File: src/rtl/muldiv_unit.sv
// muldiv_unit: iterative signed/unsigned multiply/divide engine that owns the HI/LO result
// registers.
//
// MUL is a radix-2 shift-add over WIDTH cycles. DIV is restoring division, also WIDTH
// cycles. A final FIX cycle applies sign correction, writes HI/LO and pulses done.
// A DIV/DIVU with a zero divisor skips straight to FIX, leaves HI/LO untouched and pulses
// div_zero together with done.
//
// Optional feature: define MULDIV_EARLY_OUT_EN to let MUL stop as soon as the remaining
// multiplier magnitude is zero. DIV timing does not change.
//
// Ports:
//   clk      - system clock, rising edge
//   reset    - asynchronous active-high reset
//   start    - launch request, sampled only while idle
//   op       - 00 MULT, 01 MULTU, 10 DIV, 11 DIVU
//   a, b     - multiplicand/dividend and multiplier/divisor
//   busy     - operation in progress
//   done     - one-cycle pulse; hi/lo valid from this cycle
//   div_zero - one-cycle pulse with done when a divide had b == 0
//   hi, lo   - MUL: product upper/lower half; DIV: remainder/quotient
module muldiv_unit #(
  parameter int unsigned WIDTH = 32
) (
  input  logic             clk,
  input  logic             reset,
  input  logic             start,
  input  logic [1:0]       op,
  input  logic [WIDTH-1:0] a,
  input  logic [WIDTH-1:0] b,
  output logic             busy,
  output logic             done,
  output logic             div_zero,
  output logic [WIDTH-1:0] hi,
  output logic [WIDTH-1:0] lo
);

  localparam int unsigned     CntW    = $clog2(WIDTH + 1);
  localparam logic [CntW-1:0] CntLoad = CntW'(WIDTH);
  localparam logic [CntW-1:0] CntOne  = CntW'(1);

  typedef enum logic [1:0] {StIdle, StMul, StDiv, StFix} state_e;

  state_e state_q, state_d;

  logic               div_q, div_d;    // operation is a divide
  logic               neg_q, neg_d;    // negate product / quotient in FIX
  logic               rneg_q, rneg_d;  // negate remainder in FIX
  logic               zero_q, zero_d;  // divide by zero
  logic [CntW-1:0]    cnt_q, cnt_d;
  // MUL: multiplicand shifting left. DIV: divisor in the low half.
  logic [2*WIDTH-1:0] mcand_q, mcand_d;
  // MUL: multiplier shifting right. DIV: dividend bits leave at the top, quotient bits
  // enter at the bottom.
  logic [WIDTH-1:0]   mplier_q, mplier_d;
  // MUL: product accumulator. DIV: partial remainder in bits [WIDTH:0].
  logic [2*WIDTH-1:0] acc_q, acc_d;
  logic [WIDTH-1:0]   hi_q, hi_d, lo_q, lo_d;
  logic               done_q, done_d, dz_q, dz_d;

  // Operand decode: magnitudes are taken only for signed ops.
  logic             is_signed, is_div, a_neg, b_neg;
  logic [WIDTH-1:0] a_mag, b_mag;

  assign is_signed = ~op[0];
  assign is_div    = op[1];
  assign a_neg     = is_signed & a[WIDTH-1];
  assign b_neg     = is_signed & b[WIDTH-1];
  assign a_mag     = a_neg ? -a : a;
  assign b_mag     = b_neg ? -b : b;

  // Per-iteration datapath.
  logic [WIDTH-1:0] mplier_sh;
  logic [WIDTH:0]   rem_sh;
  logic [WIDTH+1:0] rem_diff;  // MSB set means the trial subtraction went negative
  logic             mul_last;

  assign mplier_sh = mplier_q >> 1;
  assign rem_sh    = {acc_q[WIDTH-1:0], mplier_q[WIDTH-1]};
  assign rem_diff  = {1'b0, rem_sh} - {2'b00, mcand_q[WIDTH-1:0]};

`ifdef MULDIV_EARLY_OUT_EN
  assign mul_last = (cnt_q == CntOne) || (mplier_sh == '0);
`else
  assign mul_last = (cnt_q == CntOne);
`endif

  // Sign fix-up applied in FIX.
  logic [2*WIDTH-1:0] prod_fix;
  logic [WIDTH-1:0]   quo_fix, rem_fix;

  assign prod_fix = neg_q ? -acc_q : acc_q;
  assign quo_fix  = neg_q ? -mplier_q : mplier_q;
  assign rem_fix  = rneg_q ? -acc_q[WIDTH-1:0] : acc_q[WIDTH-1:0];

  // State register.
  always_ff @(posedge clk or posedge reset) begin
    if (reset) begin
      state_q <= StIdle;
    end else begin
      state_q <= state_d;
    end
  end

  // Next-state logic.
  always_comb begin
    state_d = state_q;
    unique case (state_q)
      StIdle: begin
        if (start) begin
          if (is_div) begin
            state_d = (b == '0) ? StFix : StDiv;
          end else begin
`ifdef MULDIV_EARLY_OUT_EN
            state_d = (b == '0) ? StFix : StMul;
`else
            state_d = StMul;
`endif
          end
        end
      end
      StMul:   if (mul_last) state_d = StFix;
      StDiv:   if (cnt_q == CntOne) state_d = StFix;
      StFix:   state_d = StIdle;
      default: state_d = StIdle;
    endcase
  end

  // Datapath next-state logic.
  always_comb begin
    div_d    = div_q;
    neg_d    = neg_q;
    rneg_d   = rneg_q;
    zero_d   = zero_q;
    cnt_d    = cnt_q;
    mcand_d  = mcand_q;
    mplier_d = mplier_q;
    acc_d    = acc_q;
    hi_d     = hi_q;
    lo_d     = lo_q;
    done_d   = 1'b0;
    dz_d     = 1'b0;
    unique case (state_q)
      StIdle: begin
        if (start) begin
          div_d    = is_div;
          neg_d    = a_neg ^ b_neg;
          rneg_d   = is_div & a_neg;
          zero_d   = is_div & (b == '0);
          cnt_d    = CntLoad;
          acc_d    = '0;
          mcand_d  = {{WIDTH{1'b0}}, (is_div ? b_mag : a_mag)};
          mplier_d = is_div ? a_mag : b_mag;
        end
      end
      StMul: begin
        if (mplier_q[0]) acc_d = acc_q + mcand_q;
        mcand_d  = mcand_q << 1;
        mplier_d = mplier_sh;
        cnt_d    = cnt_q - CntOne;
      end
      StDiv: begin
        if (!rem_diff[WIDTH+1]) begin
          acc_d[WIDTH:0] = rem_diff[WIDTH:0];
          mplier_d       = {mplier_q[WIDTH-2:0], 1'b1};
        end else begin
          acc_d[WIDTH:0] = rem_sh;
          mplier_d       = {mplier_q[WIDTH-2:0], 1'b0};
        end
        cnt_d = cnt_q - CntOne;
      end
      StFix: begin
        done_d = 1'b1;
        dz_d   = zero_q;
        cnt_d  = '0;
        // A zero divisor leaves the previous result in place.
        if (!zero_q) begin
          if (div_q) begin
            hi_d = rem_fix;
            lo_d = quo_fix;
          end else begin
            hi_d = prod_fix[2*WIDTH-1:WIDTH];
            lo_d = prod_fix[WIDTH-1:0];
          end
        end
      end
      default: ;
    endcase
  end

  always_ff @(posedge clk or posedge reset) begin
    if (reset) begin
      div_q    <= 1'b0;
      neg_q    <= 1'b0;
      rneg_q   <= 1'b0;
      zero_q   <= 1'b0;
      cnt_q    <= '0;
      mcand_q  <= '0;
      mplier_q <= '0;
      acc_q    <= '0;
      hi_q     <= '0;
      lo_q     <= '0;
      done_q   <= 1'b0;
      dz_q     <= 1'b0;
    end else begin
      div_q    <= div_d;
      neg_q    <= neg_d;
      rneg_q   <= rneg_d;
      zero_q   <= zero_d;
      cnt_q    <= cnt_d;
      mcand_q  <= mcand_d;
      mplier_q <= mplier_d;
      acc_q    <= acc_d;
      hi_q     <= hi_d;
      lo_q     <= lo_d;
      done_q   <= done_d;
      dz_q     <= dz_d;
    end
  end

  // Outputs.
  always_comb begin
    busy     = (state_q != StIdle);
    done     = done_q;
    div_zero = dz_q;
    hi       = hi_q;
    lo       = lo_q;
  end

endmodule
File: config.mk
export PLATFORM = ihp-sg13g2
export DESIGN_NAME = muldiv_unit
export DESIGN_NICKNAME = d
export VERILOG_FILES = /design/src/rtl/muldiv_unit.sv
export SDC_FILE = /design/constraint.sdc
export NUM_CORES = 1
export LEC_CHECK = 0
export ABC_AREA = 1
export BUFFER_PORTS_ARGS = -buffer_cell sg13g2_buf_4
export CORE_MARGIN = 20
export CORE_UTILIZATION = 40
export DETAILED_ROUTE_END_ITERATION = 10
export GPL_ROUTABILITY_DRIVEN = 0
export PLACE_DENSITY = 0.7
export SLEW_MARGIN = 25
export SYNTH_ARGS = -nofsm -noshare
export SYNTH_HDL_FRONTEND = slang
export SYNTH_SLANG_ARGS = --single-unit
export TNS_END_PERCENT = 50
File: constraint.sdc
create_clock -name clk -period 4.4 [get_ports clk]
set_input_delay 0.22 -clock clk [delete_from_list [all_inputs] [get_ports clk]]
set_output_delay 0.22 -clock clk [all_outputs]
set_load 0.05 [all_outputs]
=== Word-level counts from Yosys, hierarchy flattened ===
Cells that the tools add are included.

* Flip-flop bits (word level): 238
* Logic and storage cells: 77
* Input bits: 69
* Output and inout bits: 67

* Reduce and logical (&&, ||, !) cells: 13
* Multiplexer cells: 28
* Equality and inequality tests: 7
* Add/subtract/negate cells: 8
* Bitwise operators: 7

{| class="wikitable"
|+ Operator list
! operator !! number
|-
| $mux 32 || 9
|-
| $mux 64 || 4
|-
| $neg 32->32 || 4
|-
| $pmux 64 s2 || 1
|-
| $pmux 33 s3 || 1
|-
| $pmux 32 s3 || 1
|-
| $add 64x64->64 || 1
|-
| $neg 64->64 || 1
|-
| $pmux 31 s2 || 1
|-
| $sub 33x32->34 || 1
|-
| $mux 33 || 1
|-
| $logic_not 32->1 || 1
|-
| $pmux 6 s3 || 1
|-
| $reduce_and 2->1 || 5
|-
| $eq 6x1->1 const B || 1
|-
| $mux 2 || 3
|-
| $mux 6 || 1
|-
| $pmux 2 s3 || 1
|-
| $reduce_and 3->1 || 2
|-
| $sub 6x1->6 const B || 1
|-
| $and 1x1->1 || 4
|-
| $eq 2x2->1 const B || 2
|-
| $mux 1 || 4
|-
| $ne 2x2->1 const B || 2
|-
| other kinds (8) || 10
|}

=== Logic depth before layout (Yosys ltp) ===
Gate-level depths: netlist (run 1).

* Word-level depth: 6
* Depth in mapped cells: 45
* Mapped depth without buffers: 44

=== Least setup slack after synthesis (run 1) ===
OpenSTA, ideal clock, no wires.

* Path kind: register to register
* Start point: register acc_q[0]
* End point: register hi_q[23], in the netlist hi[23]
* Data arrival time: 3398 ps
* Stages on the path, launching flop included: 42
* Data required time: 4273 ps
* Setup slack: 876 ps
* Buffers on the path: 2
* Period minus slack after synthesis: 3524 ps
* Library setup time: 127 ps
* Cell sequence: dfrbpq_1 -> buf_16 -> nor3_2 -> nand2_2 -> nor2_2 -> nand2_2 -> nor2_2 -> nand2_2 -> nor2_2 -> nand2_2 -> nor2_2 -> nand2_2 -> nor2_2 -> nand2_2 -> nor2_2 -> nand2_2 -> nor2_2 -> nand2_2 -> [... 6 more ...] -> nor2_2 -> nand2_2 -> nor2_2 -> nand2_2 -> nor2_2 -> nand2_2 -> nor2_2 -> nand4_1 -> nor2_2 -> nand2_2 -> nor3_2 -> nand2_2 -> nand2_2 -> and2_2 -> buf_8 -> xnor2_1 -> a21oi_2 -> o21ai_1

* Longest elaborated chain between the ends: 3
* Elaborated cells between the ends (all ways): 5
* Classes of those cells: 2 x add/sub; 3 x mux

{| class="wikitable"
|+ RTL lines
! element !! RTL line !! RTL
|-
| from (decl) || 57 || <nowiki>logic [2*WIDTH-1:0] acc_q, acc_d;</nowiki>
|-
| from (signal assigned) || 200 || <nowiki>acc_q <= '0;</nowiki>
|-
| from (signal assigned) || 213 || <nowiki>acc_q <= acc_d;</nowiki>
|-
| $neg 64->64 or $neg 32->32 (tied branches) || 92, 94 ||
|-
| $mux 64 or $mux 32 (tied branches) || 92, 94 ||
|-
| $mux 32 (*) || 178 || <nowiki>if (div_q) begin</nowiki>
|-
| to (signal assigned) || 214 || <nowiki>hi_q <= hi_d;</nowiki>
|-
| to (decl) || 58 || <nowiki>logic [WIDTH-1:0] hi_q, hi_d, lo_q, lo_d;</nowiki>
|}

Mark *: on every way between the ends. The rest lies on a longest branch, timed or not.
A chain may end at the register's enable or synchronous reset.

=== Final worst setup path (run 1) ===
* Start point: register acc_q[1]
* End point: register hi_q[23], in the netlist hi[23]

Same word-level chain as after synthesis.

==> metrics.txt, run 1 <==
status finished clean; syn nets around 3100; final hold slack slightly below 0.2 ns; post-route ant nets 0; final instance area around 40000 um2; Die W ~340 um; drt first pass iters 5; largest net degree at the start of global routing 9; startpoint types register; Crit Path Max Fanout 8; GR Util All Layers between 10% and 20%; Sink Count about 240; CTS H-tree lvls 3; TritonCTS clock tree done; clock root cell buf_16; sw frac 42.71%; DR vias/cell ~6.5; setup TNS 0 ns; total CTS buffers 39; Peak VDD IR around 12 mV; simple-gate portion of the synthesized area between 20% and 30%; first-pass GRT wire length 141.2 mm; routed via count about 21000; max-cap violation count 0; ant diodes 0; placed cells approximately 3200; Final Hold Viols 0; worst skew pair latency 0.26 ns; Synth Flop Type dfrbpq_1; Compound-Gate Fraction of Synth Area a little under a quarter; starting density of the core approximately 41%; Yosys Warn Count 1; Mapped Cells about 3000; XOR/XNOR Fraction of Synth Area 6.486%; footprint of the multi-input gates 19940 um2; core area ~89000 um2; static leakage between 3000 and 4000 nW; synth top area cells dfrbpq_1, o21ai_1, nand2_1, a21oi_1, nor2_1; Max Slew Vio Count 0; DP Worst Slack 0.3477 ns; Min-Delay Path Class primary input to async pin; placed cell area ~37000 um2; RSZ-0062 raised after global routing no; IO Port Bufs approximately 140; Die H approximately 340 um; Worst R2R Start acc_q[1]$_DFFE_PP0P_; multiplexer share of the synthesized area less than 1%; dpl hpwl slightly below 80 mm; logic gate share of total power about half; switching power between 5 and 6 mW; CP peak stage delay approximately 0.25 ns; Max Clk Rate about 250 MHz; largest area contributor in the netlist dfrbpq_1; Reg area about 12000 um2; Syn Area/Cell 11.79 um2; Final Instance Count excl. Fillers ~3200; CP Data Required Time 4.53 ns; Net count, final approximately 3300; share of the synthesized area in the top cell type between 30% and 40%; top-level I/O count ~140; Worst path slowest cell dfrbpq_1; Pwr Total between 10 and 15 mW; Post-route DRC 0; initial antenna violation count 0; fraction of the yosys area taken by sequential cells between 30% and 40%; power per cell area between 300 and 400 nW/um2; sequential fraction of design power roughly 36%; flops & latches, synth between 200 and 250; fillers approximately 5600; Congestion Overflow GR 0; Area growth syn-to-layout 8.428%; max-fanout violation count 0; Critical Path Most Common Cell nand2_2; crit path launch acc_q[1]$_DFFE_PP0P_; Die ar. ~120000 um2; critical path class register to register; vias in the first global route between 20000 and 25000; fin crit share around nine tenths; clock slew at reported path FFs approximately 0.030 ns; Setup-failing EPs final 0; Pint about 7.6 mW; Cell Area, Synth about 36000 um2; clock buffer depth 3; CP arrival 4.16 ns; crit end category register; clk_skew about 0.0093 ns; main combinational cell family by area after synthesis simple AND/OR/NAND/NOR gates; setup slack after layout 0.3726 ns; Iter 0 DRT Violations about 1400; Core Util, Final about 44%; DR WL/cell ~29 um; min Tclk post-route roughly 4 ns; Slew @ Worst Pin 0.6958 ns; commonest non-fill, non-tap cells in the layout nand2_1, o21ai_1, inv_1; Rows between 70 and 80; Netlist cell types 34; n_taps 0; commonest non-fill, non-tap cell in the layout nand2_1; Slew headroom between 70% and 80%; clock network power share around 16%; share of layout cells above drive strength 1 between 7 and 8%; drt total wl slightly above 90 mm
==> cells by family (layout without fill, tap and decap cells) <==
logic type,count (synthesis),count (layout)
xor+xnor,162,162
compound gates,883,883
flops,238,238
simple gates,1134,1134
buf+inv,650,807
mux,9,9
==> cells in the mapped netlist, types with 27 or more instances <==
library cell / instances
o21ai_1: 393
nand2_1: 438
nand3_1: 120
buf_1: 173
nand2b_1: 47
a21oi_1: 345
nor2_1: 378
buf_8: 27
a22oi_1: 94
dfrbpq_1: 238
buf_2: 34
xnor2_1: 140
nor2b_1: 39
inv_1: 393
==> registers in the layout, indices dropped and copies added (netlist names), 2 cells and up <==
register and flops:
acc_q 64, cnt_q 6, mplier_q 32, lo 32, hi 32, state_q 2
mcand_q 64
==> power by group through the flow <==
| stage | clock (mW) | combinational [mW] | sequential [mW] |
|---|---|---|---|
| 2_1_floorplan | 0 | 4.57 | 4.76 |
| 3_3_place_gp | 0 | 6.32 | 4.73 |
| 3_5_place_dp | 0 | 6.36 | 4.73 |
| 4_1_cts | 2.07 | 6.39 | 4.71 |
| 5_1_grt | 2.15 | 7.13 | 4.80 |
| 6_report | 2.07 | 6.47 | 4.72 |
==> what timing repair did <==
item	CTS	global route
endpoints found under the setup margin	0	17
hold buffers	0	0
gates resized for setup	0	0
setup buffers	0	1
==> worst paths after layout <==
check / cells past startpoint / endpoint / slack [ns]
hold reg to reg: 2 / hi[5]$_DFFE_PP0P_ / 0.30
min in group clk: 3 / cnt_q[5]$_DFFE_PP0P_ / 0.20
setup / recovery: 40 / hi[23]$_DFFE_PP0P_ / 0.37
setup reg to reg: 40 / hi[23]$_DFFE_PP0P_ / 0.37
hold / removal: 2 / acc_q[62]$_DFFE_PP0P_ / 0.20
max in group asynchronous: 7 / acc_q[5]$_DFFE_PP0P_ / 2.95
==> layout make-up <==
| type | count | share of cell area (%) |
|---|---|---|
| clock buffer | 41 | 4.731 |
| clock inverter | 1 | 0.01846 |
| inverter | 409 | 5.751 |
| sequential | 238 | 29.66 |
| multi-input combinational | 2188 | 50.73 |
| timing repair buffer | 356 | 9.111 |
==> routing by layer <==
| metal | part of all wire, % | vias to the layer above | wire length (um) | global-route usage [%] |
|---|---|---|---|---|
| Metal1 | - | 10462 | - | - |
| Metal2 | 48 | 9856 | 44620 | 24.93 |
| Metal5 | 0.099 | - | 92 | 0 |
| Metal4 | 6.6 | 20 | 6167 | 0.2031 |
| Metal3 | 45 | 815 | 42420 | 16.81 |
==> worst max-delay path: cells and delay by family (launching register included) <==
kind | cells | cell delay (ns)
xor gates and xnor gates | 1 | 0.10
AOI/OAI and AO/OA | 2 | 0.15
and+or+nand+nor | 36 | 3.28
buffers and inverters | 1 | 0.12
DFF | 1 | 0.25
Power figures use the tool's default switching activity.
==> inputs of run 2 (changes only) <==
==> constraint.sdc (replaced) <==
create_clock -name clk -period 4.4 [get_ports clk]
set_input_delay 0.44 -clock clk [delete_from_list [all_inputs] [get_ports clk]]
set_output_delay 0.44 -clock clk [all_outputs]
set_load 0.05 [all_outputs]
==> metrics.txt, run 2 (synthesized netlist as in run 1, its figures left out) <==
Rows 78 (unchanged); IO Port Bufs 135 (unchanged); DR vias/cell 6.560 (+0.26%); total CTS buffers 39 (unchanged); first-pass GRT wire length 140.7 mm (-0.38%); routed via count 21189 (+0.17%); largest net degree at the start of global routing 9 (unchanged); Max Slew Vio Count 0 (unchanged); GR Util All Layers 10.25% (-0.040 points); Post-route DRC 0 (unchanged); CP arrival 4.14 ns (-0.02 ns); Peak VDD IR 11.22 mV (-7.4%); Min-Delay Path Class register to register; Die W 341.1 um (unchanged); min Tclk post-route 4.004 ns (-0.02330 ns); Die H 341.1 um (unchanged); TritonCTS clock tree done; drt first pass iters 5 (unchanged); Hold-fix buffers, CTS 0 (unchanged); Net count, final 3298 (-0.091%); fin crit share 91.00% (-0.53 points); Setup-failing EPs final 0 (unchanged); CTS H-tree lvls 3 (unchanged); Crit Path Max Fanout 8 (unchanged); clock slew at reported path FFs 0.02 ns (about the same); Iter 0 DRT Violations 1255 (-9.8%); Pwr Total 13.26 mW (about the same); dpl hpwl 76.86 mm (-0.20%); Worst R2R Start acc_q[1]$_DFFE_PP0P_; Critical path destination hi[16]$_DFFE_PP0P_; DR WL Metal4 6.693 mm (+8.5%); Area growth syn-to-layout 8.407% (about the same); Sink Count 238 (unchanged); CP Data Required Time 4.54 ns (about the same); Slew @ Worst Pin 0.6495 ns (-0.04628 ns); clk_skew 0.005520 ns (-0.003818 ns); Die ar. 116300 um2 (unchanged); drt total wl 93.27 mm (about the same); commonest non-fill, non-tap cell in the layout nand2_1; max-cap violation count 0 (unchanged); crit end category register; CP peak stage delay 0.24 ns (about the same); Metal3 routed WL 42.18 mm (-0.58%); setup slack after layout 0.3959 ns (+0.02330 ns); Slew headroom 74.10% (+1.8 points); Final Hold Viols 0 (unchanged); wl on Metal2 44.39 mm (-0.52%); power per cell area 337.5 nW/um2 (about the same); static leakage 3241 nW (-0.18%); worst skew pair latency 0.26 ns (about the same); DP Worst Slack 0.3622 ns (+0.01455 ns); status finished clean; Largest regs acc_q (64), mcand_q (64); ant diodes 0 (unchanged); setup TNS 0 ns (unchanged); commonest non-fill, non-tap cells in the layout nand2_1, o21ai_1, inv_1; starting density of the core 40.92% (unchanged); n_taps 0 (unchanged); Max Clk Rate 249.7 MHz (+0.58%); clock buffer depth 3 (unchanged); critical path class register to register; core area 88590 um2 (unchanged); vias in the first global route 20417 (+0.56%); crit path launch acc_q[1]$_DFFE_PP0P_; share of layout cells above drive strength 1 7.802% (+0.19 points); R2R Setup Slk 0.40 ns (+0.02 ns); Worst R2R Path Depth 40 (unchanged); Crit Reg-Reg Endpoint hi[16]$_DFFE_PP0P_; max-fanout violation count 0 (unchanged); min-delay src hi[5]$_DFFE_PP0P_; initial antenna violation count 0 (unchanged); DR WL/cell 28.88 um (about the same); top-level I/O count 136 (unchanged); startpoint types register; post-route ant nets 0 (unchanged); Worst path slowest cell dfrbpq_1; Congestion Overflow GR 0 (unchanged); clock root cell buf_16; RSZ-0062 raised after global routing no
==> run 2: cell count changes in the layout (fill, tap and decap cells not counted), sizes merged <==
cell	previous run	this run
buf	397	394
==> run 2: worst max-delay path: cells and delay by family (launching register included) <==
kind	cells	cell delay, ns
DFF	1	0.24
AOI/OAI and AO/OA	2	0.15
buffers and inverters	1	0.11
and+or+nand+nor	37	3.34
==> run 2: per-stage QoR <==
step	util, %	std cells	hold slack [ns]	cell area (um2)
floorplan	-	3076	0.2679	36260
global placement	42.21	3186	0.2954	37390
detailed placement	42.21	3186	0.2929	37390
CTS	44.31	3228	0.3022	39260
global route	44.36	3230	0.3121	39300
finish	44.36	3230	0.2985	39300
==> run 2: power by group <==
part           switching [mW]  internal [mW]
clock network           0.709           1.36
registers               0.649           4.10
logic                    4.31           2.13
==> run 2: worst min-delay path by stage <==
stage / end / slack (ns) / cells past startpoint
2_1_floorplan: rneg_q$_DFFE_PP0P_ / 0.27 / 2
3_3_place_gp: hi[4]$_DFFE_PP0P_ / 0.30 / 2
3_5_place_dp: lo[27]$_DFFE_PP0P_ / 0.29 / 2
4_1_cts: hi[11]$_DFFE_PP0P_ / 0.30 / 2
5_1_grt: lo[27]$_DFFE_PP0P_ / 0.31 / 2
6_report: hi[5]$_DFFE_PP0P_ / 0.30 / 2
==> run 2: repair_timing <==
item                       4_1_cts  5_1_grt
setup endpoints to repair        0       13
setup buffers                    0        2
resized for setup                0        5
==> run 2: area by class of cell <==
class	count	area [um2]
clock buffer	41	1860
fill	5662	49290
multi-input combinational	2188	19950
sequential	238	11660
timing repair buffer	353	3562
clock inverter	1	7.258
inverter	409	2263
==> run 2: layer usage <==
layer   global-route usage [%]  up-vias  share of wire [%]
Metal5                       0        -              0.011
Metal4                  0.6312        4                7.2
Metal2                   24.61     9946                 48
Metal3                   16.59      803                 45
Metal1                       -    10436                  -
==> inputs of run 3 (changes only) <==
- ABC_CLOCK_PERIOD_IN_PS: default -> 4400
- CORE_MARGIN: 20 -> 18
- CTS_BUF_LIST: default -> sg13g2_buf_4 sg13g2_buf_8
==> metrics.txt, run 3 (synthesized netlist as in run 1, its figures left out) <==
logic gate share of total power 52.1% (+3.5 points); commonest non-fill, non-tap cell in the layout nand2_1; commonest non-fill, non-tap cells in the layout nand2_1, inv_1, o21ai_1; switching power 5.602 mW (-1.2%); fin crit share 92.14% (+1.1 points); Max Slew Vio Count 0 (unchanged); setup bufs post-CTS 0 (unchanged); power per cell area 326.0 nW/um2 (-3.4%); Congestion Overflow GR 0 (unchanged); dpl hpwl 76.82 mm (about the same); GR Util All Layers 10.55% (+0.31 points); min Tclk post-route 4.054 ns (+0.05015 ns); static leakage 3340 nW (+3.1%); ant diodes 0 (unchanged); n_taps 0 (unchanged); largest net degree at the start of global routing 9 (unchanged); Post-route DRC 0 (unchanged); critical path class register to register; Crit path max-delay family simple AND/OR/NAND/NOR gates; startpoint types register; first-pass GRT wire length 140.8 mm (about the same); CP peak stage delay 0.28 ns (+0.04 ns); setup TNS 0 ns (unchanged); share of layout cells above drive strength 1 7.583% (-0.22 points); total CTS buffers 39 (unchanged); Min-Delay Path Class register to register; Setup-failing EPs final 0 (unchanged); CTS H-tree lvls 3 (unchanged); TritonCTS clock tree done; clock slew at reported path FFs 0.04 ns (+0.02 ns); placed cell area 37400 um2 (about the same); drt total wl 92.95 mm (-0.34%); IO Port Bufs 135 (unchanged); final instance area 38400 um2 (-2.3%); Sink Count 238 (unchanged); sw frac 44.75% (+2.0 points); DR vias/cell 6.558 (about the same); crit end category register; CTS resizes 0 (unchanged); Die W 337.1 um (-1.2%); Die H 337.1 um (-1.2%); Crit Path Max Fanout 6 (-2); Rows 79 (+1.3%); crit path buf inv count 8 (+7); Die ar. 113600 um2 (-2.3%); core area 89730 um2 (+1.3%); worst skew pair latency 0.30 ns (+0.04 ns); final hold slack 0.2942 ns (-0.004358 ns); clock root cell buf_8; routed via count 21188 (-0.0047%); Final Hold Viols 0 (unchanged); RSZ-0062 raised after global routing yes; initial antenna violation count 0 (unchanged); Pint 6.913 mW (-8.9%); starting density of the core 40.41% (-0.52 points); Slew headroom 69.27% (-4.8 points); Iter 0 DRT Violations 1513 (+21%); Peak VDD IR 9.692 mV (-14%); sequential fraction of design power 37.7% (+1.9 points); post-route ant nets 0 (unchanged); top-level I/O count 136 (unchanged); max-fanout violation count 0 (unchanged); Area growth syn-to-layout 5.915%; CP Data Required Time 4.56 ns (+0.02 ns); vias in the first global route 20367 (-0.24%); Critical Path Most Common Cell nor2_1; max-cap violation count 0 (unchanged); Worst path slowest cell dfrbpq_1; Max Clk Rate 246.7 MHz (-1.2%); Net count, final 3298 (unchanged); Slew @ Worst Pin 0.7706 ns (+0.1211 ns); Hold-fix buffers, CTS 0 (unchanged); status finished clean; drt first pass iters 5 (unchanged); clock network power share 10.3% (-5.3 points); Largest regs acc_q (64), mcand_q (64); clock buffer depth 3 (unchanged); clk_skew 0.01530 ns (+0.009777 ns); DR WL/cell 28.77 um (-0.37%); CP arrival 4.21 ns (+0.07 ns)
[run 3: cell count changes in the layout (fill, tap and decap cells not counted)]
cell	change
inv_1	+3
buf_16	-41
inv_2	-2
nor2_2	-2
dfrbpq_1	+2
buf_2	-1
buf_1	+1
dfrbpq_2	-2
nor2_1	+2
buf_8	+41
[run 3: power groups by stage]
| stage | clock (mW) | sequential [mW] | combinational [mW] |
|---|---|---|---|
| after floorplan | 0 | 4.76 | 4.57 |
| final | 1.29 | 4.72 | 6.52 |
| after detailed placement | 0 | 4.74 | 6.39 |
| after global routing | 1.36 | 4.80 | 7.17 |
| after CTS | 1.28 | 4.72 | 6.42 |
| after global placement | 0 | 4.74 | 6.37 |
[run 3: per-stage QoR]
stage	instances	utilization, %	worst slack (ns)	power, mW
detailed placement	3187	41.68	0.3761	11.13
global placement	3187	41.68	0.5191	11.12
CTS	3230	42.77	0.3641	12.42
floorplan	3076	-	0.8755	9.330
global route	3231	42.80	-0.07456	13.34
finish	3231	42.80	0.3457	12.52
[run 3: routing by layer]
metal	routed length, um	GRT usage (%)	up-vias	part of all wire (%)
Metal4	6390	0.3913	18	6.9
Metal3	42230	17.23	870	45
Metal1	-	-	10446	-
Metal5	188	0.02116	-	0.20
Metal2	44150	25.35	9854	47
[run 3: worst paths after layout]
path,slack (ns),from,cells after the start,endpoint
setup / recovery,0.35,mplier_q[0]$_DFFE_PP0P_,38,lo[31]$_DFFE_PP0P_
hold / removal,0.29,rneg_q$_DFFE_PP0P_,2,rneg_q$_DFFE_PP0P_
setup reg to reg,0.35,mplier_q[0]$_DFFE_PP0P_,38,lo[31]$_DFFE_PP0P_
hold reg to reg,0.29,rneg_q$_DFFE_PP0P_,2,rneg_q$_DFFE_PP0P_
max in group asynchronous,2.76,reset,7,mcand_q[21]$_DFFE_PP0P_
min in group asynchronous,0.45,reset,2,acc_q[62]$_DFFE_PP0P_
[run 3: cell type report]
type                            instances  area (um2)
Fill cell                            5801       51330
Multi-Input combinational cell       2188       19940
Clock inverter                          2       10.89
Inverter                              409        2261
Sequential cell                       238       11660
Timing Repair Buffer                  353        3560
Clock buffer                           41       967.1
[run 3: worst register-to-register path: cells and delay by family (launching register included)]
family                 cells  stage delay, ns
AND/OR/NAND/NOR           24            2.49
AO/OA/AOI/OAI              6            0.67
buffers and inverters      8            0.48
flip-flops                 1            0.28
